File: src/rtl/pc_pkg.sv
// Shared definitions for the program-counter stage.
//   pc_state_e       : FSM states (SLOT is only reachable when DELAY_SLOT_EN is defined)
//   INSTR_BYTES      : bytes per instruction, sequential PC increment
//   DEFAULT_RESET_PC : default fetch address after reset
package pc_pkg;

  typedef enum logic [1:0] {
    RUN  = 2'd0,
    SLOT = 2'd1,
    HALT = 2'd2
  } pc_state_e;

  localparam int unsigned INSTR_BYTES      = 4;
  localparam logic [31:0] DEFAULT_RESET_PC = 32'h0040_0000;

endpackage

File: src/rtl/pc_next_sel.sv
// Next-PC target selection (purely combinational).
//   i_pc_plus4       : sequential address, base for branch offsets
//   i_branch_taken   : conditional branch resolved taken
//   i_branch_imm     : sign-extended branch offset in words
//   i_jump           : J/JAL, target i_jump_addr
//   i_jump_addr      : pre-formed jump target
//   i_jr             : JR/JALR, target i_jr_addr
//   i_jr_addr        : register-sourced target
//   o_redirect       : some redirect is requested
//   o_target         : selected redirect target (priority jr > jump > branch)
//   o_misaligned     : selected target is not word aligned
module pc_next_sel
  import pc_pkg::*;
(
  input  logic [31:0] i_pc_plus4,
  input  logic        i_branch_taken,
  input  logic [31:0] i_branch_imm,
  input  logic        i_jump,
  input  logic [31:0] i_jump_addr,
  input  logic        i_jr,
  input  logic [31:0] i_jr_addr,
  output logic        o_redirect,
  output logic [31:0] o_target,
  output logic        o_misaligned
);

  logic [31:0] w_branch_target;

  // Word offset scaled to bytes; wraps mod 2^32.
  assign w_branch_target = i_pc_plus4 + (i_branch_imm * INSTR_BYTES);

  always_comb begin
    o_redirect = i_jr | i_jump | i_branch_taken;
    if (i_jr)
      o_target = i_jr_addr;
    else if (i_jump)
      o_target = i_jump_addr;
    else
      o_target = w_branch_target;
  end

  assign o_misaligned = |o_target[1:0];

endmodule

File: src/rtl/pc_unit.sv
// Program-counter stage: holds PC, selects next PC, traps misaligned redirects,
// counts retired (non-stalled RUN/SLOT) cycles.
// Optional feature macro: DELAY_SLOT_EN (branch delay slot via SLOT state).
//   clk            : clock, rising edge
//   reset          : synchronous, active-high
//   stall          : hold all state, drop redirects this cycle
//   branch_taken / branch_imm : conditional branch and word offset
//   jump / jump_addr          : J/JAL and its target
//   jr / jr_addr              : JR/JALR and its target
//   pc             : current fetch address
//   pc_plus4       : pc + 4 (combinational, wraps)
//   in_delay_slot  : current instruction is a delay slot (0 without macro)
//   misalign_err   : sticky misaligned-redirect trap
//   retired        : retired-cycle counter
module pc_unit
  import pc_pkg::*;
#(
  parameter logic [31:0] RESET_PC = DEFAULT_RESET_PC,
  parameter int unsigned CNT_W    = 32
) (
  input  logic             clk,
  input  logic             reset,
  input  logic             stall,
  input  logic             branch_taken,
  input  logic [31:0]      branch_imm,
  input  logic             jump,
  input  logic [31:0]      jump_addr,
  input  logic             jr,
  input  logic [31:0]      jr_addr,
  output logic [31:0]      pc,
  output logic [31:0]      pc_plus4,
  output logic             in_delay_slot,
  output logic             misalign_err,
  output logic [CNT_W-1:0] retired
);

  pc_state_e        r_state, w_state_nxt;
  logic [31:0]      r_pc, w_pc_nxt;
  logic             r_err, w_err_nxt;
  logic [CNT_W-1:0] r_retired;
  logic             w_retire;
  logic             w_redirect;
  logic [31:0]      w_target;
  logic             w_misaligned;
  logic [31:0]      w_pc_plus4;
`ifdef DELAY_SLOT_EN
  logic [31:0]      r_pend, w_pend_nxt;
`endif

  assign w_pc_plus4 = r_pc + 32'(INSTR_BYTES);

  pc_next_sel u_next_sel (
    .i_pc_plus4     (w_pc_plus4),
    .i_branch_taken (branch_taken),
    .i_branch_imm   (branch_imm),
    .i_jump         (jump),
    .i_jump_addr    (jump_addr),
    .i_jr           (jr),
    .i_jr_addr      (jr_addr),
    .o_redirect     (w_redirect),
    .o_target       (w_target),
    .o_misaligned   (w_misaligned)
  );

  always_ff @(posedge clk) begin
    if (reset) begin
      r_state   <= RUN;
      r_pc      <= RESET_PC;
      r_err     <= 1'b0;
      r_retired <= '0;
`ifdef DELAY_SLOT_EN
      r_pend    <= '0;
`endif
    end else begin
      r_state <= w_state_nxt;
      r_pc    <= w_pc_nxt;
      r_err   <= w_err_nxt;
      if (w_retire)
        r_retired <= r_retired + CNT_W'(1);
`ifdef DELAY_SLOT_EN
      r_pend  <= w_pend_nxt;
`endif
    end
  end

  always_comb begin
    w_state_nxt = r_state;
    w_pc_nxt    = r_pc;
    w_err_nxt   = r_err;
    w_retire    = 1'b0;
`ifdef DELAY_SLOT_EN
    w_pend_nxt  = r_pend;
`endif
    if (!stall) begin
      case (r_state)
        RUN: begin
          if (!w_redirect) begin
            w_pc_nxt = w_pc_plus4;
            w_retire = 1'b1;
          end else if (w_misaligned) begin
            // Trap: PC holds and the faulting cycle does not retire.
            w_err_nxt   = 1'b1;
            w_state_nxt = HALT;
          end else begin
`ifdef DELAY_SLOT_EN
            w_pend_nxt  = w_target;
            w_pc_nxt    = w_pc_plus4;
            w_state_nxt = SLOT;
`else
            w_pc_nxt    = w_target;
`endif
            w_retire    = 1'b1;
          end
        end
`ifdef DELAY_SLOT_EN
        SLOT: begin
          // Redirect inputs are ignored while the slot instruction issues.
          w_pc_nxt    = r_pend;
          w_state_nxt = RUN;
          w_retire    = 1'b1;
        end
`endif
        default: ;
      endcase
    end
  end

  assign pc           = r_pc;
  assign pc_plus4     = w_pc_plus4;
  assign misalign_err = r_err;
  assign retired      = r_retired;
`ifdef DELAY_SLOT_EN
  assign in_delay_slot = (r_state == SLOT);
`else
  assign in_delay_slot = 1'b0;
`endif

endmodule
File: config.mk
export PLATFORM = ihp-sg13g2
export DESIGN_NAME = pc_unit
export DESIGN_NICKNAME = d
export VERILOG_FILES = /design/src/rtl/pc_pkg.sv /design/src/rtl/pc_next_sel.sv /design/src/rtl/pc_unit.sv
export SDC_FILE = /design/constraint.sdc
export NUM_CORES = 1
export LEC_CHECK = 0
export BUFFER_PORTS_ARGS = -buffer_cell sg13g2_buf_2
export CAP_MARGIN = 30
export CORE_MARGIN = 20
export CORE_UTILIZATION = 38
export CTS_CLUSTER_DIAMETER = 120
export CTS_CLUSTER_SIZE = 6
export DETAILED_ROUTE_END_ITERATION = 7
export MAX_ROUTING_LAYER = Metal4
export PLACE_DENSITY = 0.62
export SKIP_LAST_GASP = 1
export SLEW_MARGIN = 20
export SYNTH_ARGS = -nofsm -noshare
export SYNTH_HDL_FRONTEND = slang
export SYNTH_SLANG_ARGS = --single-unit
export TNS_END_PERCENT = 100
File: constraint.sdc
create_clock -name clk -period 6.17 [get_ports clk]
set_input_delay 0.3085 -clock clk [delete_from_list [all_inputs] [get_ports clk]]
set_output_delay 0.3085 -clock clk [all_outputs]
set_load 0.03 [all_outputs]
==> results by group, run 1 <==
Floorplanning
  – Core footprint: 0.0334 mm2
  – Rows: 48
  – Die area: 0.0505 mm2
  – DIE WIDTH: 225 um
  – Die H: 225 um
  – I/O pins: 200
  – Initial Utilization: 38.8%
  – N_taps: 0

Setup path
  – R2r worst-path depth: 14
  – Reg2reg end: pc[29]$_SDFFE_PP0P_
  – Worst setup path start: pc[15]$_SDFFE_PP0P_
  – Crit path kind: reg -> reg
  – Max incr delay on CP: 0.44 ns
  – Worst path top cell family by delay: simple AND/OR/NAND/NOR gates
  – Slowest cell on crit path: nor4_1
  – Worst Path Required: 6.32 ns
  – Startpoint Class: flop
  – R2R Path Start: pc[15]$_SDFFE_PP0P_
  – Arrival time worst endpoint: 3.59 ns
  – Buf+Inv Stages, Crit Path: 1
  – Crit. path cell count: 14
  – Cell mode on critical path: nand3_1
  – Crit. End Element: flop
  – R2R Setup Slk: 2.73 ns
  – Crit-path max FO: 8
  – Cell Chain, Critical Path: nand4_1 > nor4_1 > buf_1 > nand3_1 > and3_1 > nor4_1 > nand4_1 > nand3_1 > a21o_1 > a221oi_1 > o21ai_1 > nand3_1 > and4_1 > nor4_2

Clock tree
  – Root buffer cell: buf_8
  – Max clock buf depth: 2
  – CTS Sinks: 65
  – TritonCTS buffer count: 17
  – Clock Latency Late Sink: 0.30 ns
  – Maximum level of the CTS H-tree: 4
  – Post-CTS Setup Bufs: 0
  – Resize count post-CTS: 0
  – Post-CTS Hold Fix Bufs: 0
  – CTS tree: done
  – Clk slew on worst S/H paths: 0.03 ns

Timing
  – Min Clock Period, post-route: 3.44 ns
  – Slew HR: 82.4%
  – Clock skew: 0.0116 ns
  – Finish-stage setup viols: 0
  – Max-fanout violation count: 1
  – RSZ-0062 raised after global routing: no
  – Setup ws final: 2.73 ns
  – Tightest Pin Transition: 0.440 ns
  – Max-slew violations: 0
  – Final setup TNS: 0 ns
  – Endpoints failing hold: 0
  – Part of the cycle the worst path needs: 55.8%
  – FMAX: 0.291 GHz

Placed design
  – HPWL Detailed: 30400 um
  – Buffers on Ports: 196
  – GPL Wtd Cong: 0.730
  – DP Worst Slack: 2.80 ns

Yosys
  – Yosys cell types: 33
  – Flops & latches, synth: 65
  – Ys flop type: dfrbpq_1
  – Ys Warns: 1
  – Sequential share of the synthesized area: 24.6%
  – Synth top cells by count: 114 x nor2_1, 111 x nand2_1, 98 x o21ai_1, 79 x buf_1, 71 x xnor2_1
  – Main area contributors after synthesis: dfrbpq_1 25%, xnor2_1 7.9%, o21ai_1 6.9%
  – Syn Std Cell Area: 0.0130 mm2
  – Syn Inst Count: 1060
  – Count leader, synth: nor2_1
  – Avg Synthesized Cell Area: 12.2 um2
  – Synth area leader: dfrbpq_1
  – Yosys top cell area share: 24.6%

Finish
  – Seq. cell area: 0.00318 mm2
  – Ant diodes: 0
  – Layout net count: 1408
  – Multi-input combinational cell area: 0.00859 mm2
  – Fill cells: 2173
  – Share of layout cells above drive strength 1: 16.8%
  – Area growth syn-to-layout: 20.7%

Drt
  – Drt drc: 0
  – Wirelength per Cell: 28.1 um
  – Number of DRC markers in iteration 0: 402
  – Vias: 8051
  – Antenna viol nets, final: 0
  – Vias per Instance: 6.10
  – TritonRoute pass-1 iters: 4
  – Final WL: 37000 um

Outcome
  – Outcome: finished with violations
  – Failing checks: fanout limit

Power and ir drop
  – Final Power: 0.00150 W
  – Leak: 1160 nW
  – Pwr Density: 95.6 mW/mm2
  – Max IR drop VDD: 2.84 mV

Global routing
  – Vias in the first global route: 8151
  – Largest net degree at the start of global routing: 17
  – Total grt overflow: 0
  – Initial antenna violation count: 0
  – First-pass GRT wire length: 55700 um
  – All-Layer GR Usage: 13.2%

Worst hold path
  – WHS Path Cells: 2
  – Hold Crit Endpoint: pc[5]$_SDFFE_PP0P_
  – Hold crit path type: in -> reg
  – HP Start: reset

Run
  – MaxCap Viol Count: 0
## how the worst max path moves through the flow
stage                                endpoint  slack [ns]
after floorplan           pc[29]$_SDFFE_PP0P_        3.39
after global placement    pc[29]$_SDFFE_PP0P_        2.80
after detailed placement  pc[29]$_SDFFE_PP0P_        2.80
after CTS                 pc[29]$_SDFFE_PP0P_        2.76
after global routing      pc[29]$_SDFFE_PP0P_        2.42
final                     pc[29]$_SDFFE_PP0P_        2.73
## metal layers
metal / up-vias / share of wire (%) / wire [um] / track usage, %
Metal2: 3695 / 53 / 19600 / 23.6
Metal5: - / 0 / 0 / -
Metal3: 184 / 45 / 16500 / 15.3
Metal1: 4172 / - / - / -
Metal4: 0 / 2.6 / 970 / 0
## report_power, final
group | internal, W | switching [W] | total (W)
Sequential | 0.000591 | 0.0000160 | 0.000607
Clock | 0.000395 | 0.000181 | 0.000576
Combinational | 0.000115 | 0.000197 | 0.000312
## registers in the layout (all words and copies together) (netlist names)
signal	count
pc	32
retired	32
misalign_err	1
## final cells by class
class | count | area share [%]
multi-input cells | 839 | 54.9
tie cells | 66 | 3.06
flip-flops and latches | 65 | 20.3
repair buffers | 264 | 14.5
clock inverters | 15 | 0.522
clock buffers | 17 | 4.79
inverters | 53 | 1.84
## cell usage in the layout, fill, tap and decap left out, types with 37 or more instances in the layout
cell type,n
nand3_1,45
nor2_1,114
buf_2,196
buf_1,68
nand2_1,111
tiehi,65
dfrbpq_1,65
a21oi_1,64
inv_1,68
xnor2_1,71
a22oi_1,37
o21ai_1,98
## stage by stage
stage               instances  hold slack (ns)  cell area (um2)  utilization (%)
finish                   1319            0.223            15600             46.8
global route             1319            0.192            15600             46.8
detailed placement       1287            0.292            14800             44.3
floorplan                1124            0.360            13400                -
global placement         1287            0.288            14800             44.3
CTS                      1319            0.187            15600             46.8
## logic make-up (layout without fill, tap and decap cells)
group / after synthesis / count (layout) / synth area share [%]
muxes: 14 / 14 / 1.96
DFF: 65 / 65 / 24.6
AOI/OAI and AO/OA: 252 / 252 / 20.1
other: 2 / 66 / 0.112
and+or+nand+nor: 467 / 467 / 32.3
xor gates and xnor gates: 106 / 106 / 11.9
buffers and inverters: 154 / 349 / 9.05
Power figures use the tool's default switching activity.
==> inputs of run 2 (changes only) <==
==> constraint.sdc (replaced) <==
create_clock -name clk -period 3.5 [get_ports clk]
set_input_delay 0.175 -clock clk [delete_from_list [all_inputs] [get_ports clk]]
set_output_delay 0.175 -clock clk [all_outputs]
set_load 0.03 [all_outputs]
==> run 2 against run 1 <==
- global-route usage hardly changed
- critical path depth is 1 higher
- clock skew hardly changed
- final area is 0.37% higher
- combinational power is 77% higher
- critical path type unchanged
- die area stayed put
- the run still ends with fanout limit unresolved
- setup slack worse by 2.4 ns
- core utilization is 0.17 points higher
==> results by group, run 2 (synthesis gave the netlist of run 1 again) <==
Timing
  – Final setup TNS: 0 ns (unchanged)
  – Slew HR: 77.8% (-4.7 points)
  – Tightest Pin Transition: 0.557 ns (+0.117 ns)
  – Max-slew violations: 0 (unchanged)
  – Clock skew: 0.0114 ns (-0.000251 ns)
  – Finish-stage setup viols: 0 (unchanged)
  – Endpoints failing hold: 0 (unchanged)
  – Min Clock Period, post-route: 3.18 ns (-0.262 ns)
  – Max-fanout violation count: 1 (unchanged)
  – Part of the cycle the worst path needs: 90.8% (+35 points)
  – FMAX: 0.315 GHz (+8.2%)
  – RSZ-0062 raised after global routing: no

Setup path
  – Crit. End Element: flop
  – Arrival time worst endpoint: 3.34 ns (-0.25 ns)
  – Startpoint Class: flop
  – Crit path kind: reg -> reg
  – Crit-path max FO: 8 (unchanged)
  – Worst Path Required: 3.66 ns (-2.66 ns)

Outcome
  – Outcome: finished with violations
  – Failing checks: fanout limit

Clock tree
  – Maximum level of the CTS H-tree: 4 (unchanged)
  – CTS tree: done
  – Max clock buf depth: 2 (unchanged)
  – Resize count post-CTS: 0 (unchanged)
  – Clock Latency Late Sink: 0.30 ns (about the same)
  – Clk slew on worst S/H paths: 0.03 ns (about the same)
  – CTS Sinks: 65 (unchanged)
  – Post-CTS Setup Bufs: 0 (unchanged)
  – Root buffer cell: buf_8
  – TritonCTS buffer count: 17 (unchanged)
  – Post-CTS Hold Fix Bufs: 0 (unchanged)

Floorplanning
  – I/O pins: 200 (unchanged)
  – Initial Utilization: 38.8% (unchanged)
  – Core footprint: 0.0334 mm2 (unchanged)
  – DIE WIDTH: 225 um (unchanged)
  – N_taps: 0 (unchanged)
  – Die area: 0.0505 mm2 (unchanged)
  – Die H: 225 um (unchanged)
  – Rows: 48 (unchanged)

Global routing
  – Vias in the first global route: 8000 (-1.9%)
  – Initial antenna violation count: 0 (unchanged)
  – All-Layer GR Usage: 13.2% (+0.034 points)
  – Total grt overflow: 0 (unchanged)
  – Largest net degree at the start of global routing: 17 (unchanged)
  – First-pass GRT wire length: 55500 um (-0.37%)

Drt
  – Wirelength per Cell: 28.0 um (-0.11%)
  – Vias per Instance: 6.08 (-0.45%)
  – Drt drc: 0 (unchanged)
  – Antenna viol nets, final: 0 (unchanged)
  – Number of DRC markers in iteration 0: 468 (+16%)
  – TritonRoute pass-1 iters: 5 (+1)
  – Final WL: 37200 um (+0.49%)
  – Vias: 8063 (+0.15%)

Worst hold path
  – Hold crit path type: in -> reg

Placed design
  – Placed insts: 1295 (+0.62%)
  – GPL Wtd Cong: 0.729 (-0.11%)
  – HPWL Detailed: 30500 um (+0.29%)
  – Buffers on Ports: 196 (unchanged)

Finish
  – Share of layout cells above drive strength 1: 16.7% (-0.10 points)
  – Layout net count: 1416 (+0.57%)
  – Commonest cells after routing, fill and taps aside: 196 x buf_2, 114 x nor2_1, 111 x nand2_1
  – Final Instance Count excl. Fillers: 1327 (+0.61%)
  – Area growth syn-to-layout: 21.1%
  – Ant diodes: 0 (unchanged)
  – Most common cell after layout, fill and taps aside: buf_2

Power and ir drop
  – Max IR drop VDD: 6.66 mV (+130%)
  – Leak: 1170 nW (+0.45%)
  – Pwr Density: 168 mW/mm2 (+76%)

Run
  – MaxCap Viol Count: 0 (unchanged)
## run 2: power breakdown
group	switching (W)	internal, W
Sequential	0.0000288	0.00104
Clock	0.000322	0.000696
Combinational	0.000347	0.000204
Total	0.000698	0.00194
## run 2: per-layer routing
layer   GRT usage (%)  up-vias  wire length (um)
Metal1              -     4194                 -
Metal2           23.6     3638             19000
Metal3           15.4      231             16700
Metal4              0        0              1480
Metal5              -        -                 0
## run 2: area by class of cell
class / instances / area, um2
clock inverters: 15 / 81.6
fillers: 2134 / 17700
clock buffers: 17 / 749
flip-flops and latches: 65 / 3180
multi-input cells: 839 / 8590
tie cells: 66 / 479
repair buffers: 272 / 2330
inverters: 53 / 288
## run 2: critical path, cell delays in order, from the launching register on
cell	delay (ns)
dfrbpq_1	0.28
nand4_1	0.35
buf_1	0.16
or4_1	0.28
buf_1	0.19
nor2_1	0.17
a21oi_1	0.10
or2_1	0.11
a221oi_1	0.30
a22oi_1	0.15
nor4_1	0.23
a221oi_1	0.12
o21ai_1	0.21
nand3_1	0.14
and4_1	0.13
nor4_2	0.13
## run 2: stage by stage
step / power (W) / hold WS (ns) / area (um2) / setup WS (ns) / utilization, %
floorplan: 0.00145 / 0.319 / 13400 / 0.716 / -
global placement: 0.00162 / 0.285 / 14900 / 0.433 / 44.5
detailed placement: 0.00163 / 0.298 / 14900 / 0.382 / 44.5
CTS: 0.00266 / 0.0896 / 15700 / 0.373 / 47.0
global route: 0.00275 / 0.105 / 15700 / 0.0543 / 47.0
finish: 0.00264 / 0.110 / 15700 / 0.321 / 47.0
## run 2: worst paths after layout
path | startpoint | to | slack (ns) | cells past startpoint
worst max-delay path | pc[15]$_SDFFE_PP0P_ | pc[29]$_SDFFE_PP0P_ | 0.32 | 15
worst max register to register | pc[15]$_SDFFE_PP0P_ | pc[29]$_SDFFE_PP0P_ | 0.32 | 15
worst min-delay path | stall | misalign_err$_SDFFE_PP0P_ | 0.11 | 4
worst min register to register | misalign_err$_SDFFE_PP0P_ | misalign_err$_SDFFE_PP0P_ | 0.31 | 2
==> inputs of run 3 (changes only) <==
--- a/config.mk
+++ b/config.mk
@@ -6,14 +6,16 @@
 export NUM_CORES = 1
 export LEC_CHECK = 0
 export BUFFER_PORTS_ARGS = -buffer_cell sg13g2_buf_2
-export CAP_MARGIN = 30
+export CAP_MARGIN = 20
 export CORE_MARGIN = 20
 export CORE_UTILIZATION = 38
+export CTS_BUF_LIST = sg13g2_buf_4 sg13g2_buf_8
 export CTS_CLUSTER_DIAMETER = 120
 export CTS_CLUSTER_SIZE = 6
 export DETAILED_ROUTE_END_ITERATION = 7
 export MAX_ROUTING_LAYER = Metal4
 export PLACE_DENSITY = 0.62
+export RECOVER_POWER = 50
 export SKIP_LAST_GASP = 1
 export SLEW_MARGIN = 20
 export SYNTH_ARGS = -nofsm -noshare
==> run 3 against run 2 <==
- the flow still finishes with violations (fanout limit)
- core utilization down 1.4 points
- count of clock-buffer cells in the layout unchanged
- cell count unchanged
- register-to-register slack worse by 0.03 ns
- die area unchanged
- clock skew down 0.0039 ns
- global-route usage about the same
- final area down 3.1%
- setup slack worse by 0.029 ns
==> results by group, run 3 (synthesis gave the netlist of run 1 again) <==
Outcome
  – Outcome: finished with violations
  – Failing checks: fanout limit

Drt
  – Vias: 8101 (+0.47%)
  – TritonRoute pass-1 iters: 5 (unchanged)
  – Metal3 WL post-DR: 16800 um (+0.50%)
  – Wirelength per Cell: 28.0 um (about the same)
  – Vias per Instance: 6.10 (+0.47%)
  – Antenna viol nets, final: 0 (unchanged)
  – Metal4 WL: 1160 um (-22%)
  – Number of DRC markers in iteration 0: 491 (+4.9%)
  – DRT Metal2 WL: 19300 um (+1.4%)
  – Final WL: 37200 um (about the same)
  – Drt drc: 0 (unchanged)

Placed design
  – Placed insts: 1295 (unchanged)
  – DP Worst Slack: 0.382 ns (unchanged)
  – GPL Wtd Cong: 0.729 (unchanged)
  – Buffers on Ports: 196 (unchanged)
  – HPWL Detailed: 30500 um (unchanged)

Clock tree
  – Clock Latency Late Sink: 0.23 ns (-0.07 ns)
  – Clk slew on worst S/H paths: 0.03 ns (about the same)
  – Post-CTS Setup Bufs: 0 (unchanged)
  – CTS tree: done
  – Root buffer cell: buf_8
  – TritonCTS buffer count: 17 (unchanged)
  – Max clock buf depth: 2 (unchanged)
  – Maximum level of the CTS H-tree: 4 (unchanged)
  – Post-CTS Hold Fix Bufs: 0 (unchanged)
  – Resize count post-CTS: 0 (unchanged)
  – CTS Sinks: 65 (unchanged)

Setup path
  – Crit-path max FO: 7 (-1)
  – Worst setup path start: pc[12]$_SDFFE_PP0P_
  – Critical Path Sink: pc[31]$_SDFFE_PP0P_
  – Arrival time worst endpoint: 3.30 ns (-0.04 ns)
  – Max incr delay on CP: 0.40 ns (+0.05 ns)
  – R2R Setup Slk: 0.29 ns (-0.03 ns)
  – Cell mode on critical path: o21ai_1
  – R2r worst-path depth: 14 (-1)
  – Startpoint Class: flop
  – Reg2reg end: pc[31]$_SDFFE_PP0P_
  – Worst Path Required: 3.59 ns (-0.07 ns)
  – Slowest cell on crit path: nand4_1
  – R2R Path Start: pc[12]$_SDFFE_PP0P_
  – Crit path kind: reg -> reg
  – Cell Chain, Critical Path: nand4_1 > buf_1 > nor4_2 > xor2_1 > xnor2_1 > nor4_1 > o21ai_1 > nand3_1 > a21o_1 > a221oi_1 > o21ai_1 > a22oi_1 > o21ai_1 > a221oi_1
  – Crit. End Element: flop

Finish
  – Area growth syn-to-layout: 17.4%
  – Commonest cells after routing, fill and taps aside: 147 x buf_1, 125 x buf_2, 115 x nor2_1
  – Multi-input combinational cell area: 0.00859 mm2 (about the same)
  – Seq. cell area: 0.00318 mm2 (unchanged)
  – Layout Utilization: 45.5% (-1.4 points)
  – Fill cells: 2197 (+3.0%)
  – Ant diodes: 0 (unchanged)
  – Share of layout cells above drive strength 1: 11.3% (-5.4 points)
  – Most common cell after layout, fill and taps aside: buf_1
  – Layout net count: 1416 (unchanged)
  – Final Instance Count excl. Fillers: 1327 (unchanged)

Floorplanning
  – Die area: 0.0505 mm2 (unchanged)
  – I/O pins: 200 (unchanged)
  – Die H: 225 um (unchanged)
  – Initial Utilization: 38.8% (unchanged)
  – DIE WIDTH: 225 um (unchanged)
  – Rows: 48 (unchanged)
  – Core footprint: 0.0334 mm2 (unchanged)
  – N_taps: 0 (unchanged)

Timing
  – Finish-stage setup viols: 0 (unchanged)
  – Hold Slack: 0.177 ns (+0.0674 ns)
  – FMAX: 0.312 GHz (-0.90%)
  – Endpoints failing hold: 0 (unchanged)
  – Clock skew: 0.00745 ns (-0.00394 ns)
  – Min Clock Period, post-route: 3.21 ns (+0.0289 ns)
  – Slew HR: 77.9% (+0.10 points)
  – RSZ-0062 raised after global routing: no
  – Setup ws final: 0.293 ns (-0.0289 ns)
  – Final setup TNS: 0 ns (unchanged)
  – Tightest Pin Transition: 0.555 ns (-0.00253 ns)
  – Max-slew violations: 0 (unchanged)
  – Part of the cycle the worst path needs: 91.6% (+0.82 points)
  – Max-fanout violation count: 1 (unchanged)

Global routing
  – Largest net degree at the start of global routing: 17 (unchanged)
  – Total grt overflow: 0 (unchanged)
  – Vias in the first global route: 7992 (-0.10%)
  – All-Layer GR Usage: 13.2% (about the same)
  – First-pass GRT wire length: 55500 um (-0.13%)
  – Initial antenna violation count: 0 (unchanged)

Power and ir drop
  – Switch share: 28.4% (+2.0 points)
  – Leak: 1180 nW (+0.69%)
  – Internal Pwr Total: 0.00160 W (-17%)
  – Seq pwr share: 47.7% (+7.2 points)
  – Max IR drop VDD: 4.05 mV (-39%)
  – P_sw: 0.000638 W (-8.6%)
  – Pwr Density: 147 mW/mm2 (-12%)
  – Clk pwr share: 28.0% (-11 points)
  – Combinational power share: 24.3% (+3.4 points)

Worst hold path
  – Hold crit path type: in -> reg

Run
  – MaxCap Viol Count: 0 (unchanged)
run 3: stage by stage:
stage / area [um2] / power (W)
global route: 15200 / 0.00235
global placement: 14900 / 0.00162
detailed placement: 14900 / 0.00163
CTS: 15400 / 0.00226
floorplan: 13400 / 0.00145
finish: 15200 / 0.00224
run 3: power by group through the flow:
stage	Sequential, W	Clock [W]	Combinational, W
floorplan	0.00109	0	0.000364
detailed placement	0.00108	0	0.000548
CTS	0.00107	0.000643	0.000551
global route	0.00107	0.000677	0.000602
global placement	0.00108	0	0.000544
finish	0.00107	0.000629	0.000546
run 3: cell type report:
type	instances	share of cell area, %
Inverter	53	1.89
Sequential cell	65	20.9
Clock buffer	17	2.63
Multi-Input combinational cell	839	56.4
Tie cell	66	3.15
Timing Repair Buffer	272	14.5
Clock inverter	15	0.536
run 3: metal layers:
layer | up-vias | part of all wire [%] | global-route usage, %
Metal3 | 201 | 45 | 15.3
Metal5 | - | 0 | -
Metal2 | 3703 | 52 | 23.7
Metal4 | 0 | 3.1 | 0
Metal1 | 4197 | - | -
run 3: how the worst min path moves through the flow:
stage	from	endpoint	slack, ns	cells after the start
floorplan	stall	misalign_err$_SDFFE_PP0P_	0.32	3
global placement	misalign_err$_SDFFE_PP0P_	misalign_err$_SDFFE_PP0P_	0.29	2
detailed placement	misalign_err$_SDFFE_PP0P_	misalign_err$_SDFFE_PP0P_	0.30	2
CTS	stall	misalign_err$_SDFFE_PP0P_	0.16	4
global route	stall	misalign_err$_SDFFE_PP0P_	0.17	4
finish	stall	misalign_err$_SDFFE_PP0P_	0.18	4
run 3: worst max-delay path: cells and delay by family (launching register included):
family | cells | cell delay (ns)
XOR/XNOR | 2 | 0.56
AND/OR/NAND/NOR | 4 | 0.94
buffers and inverters | 1 | 0.19
AO/OA/AOI/OAI | 7 | 1.10
flip-flops | 1 | 0.28
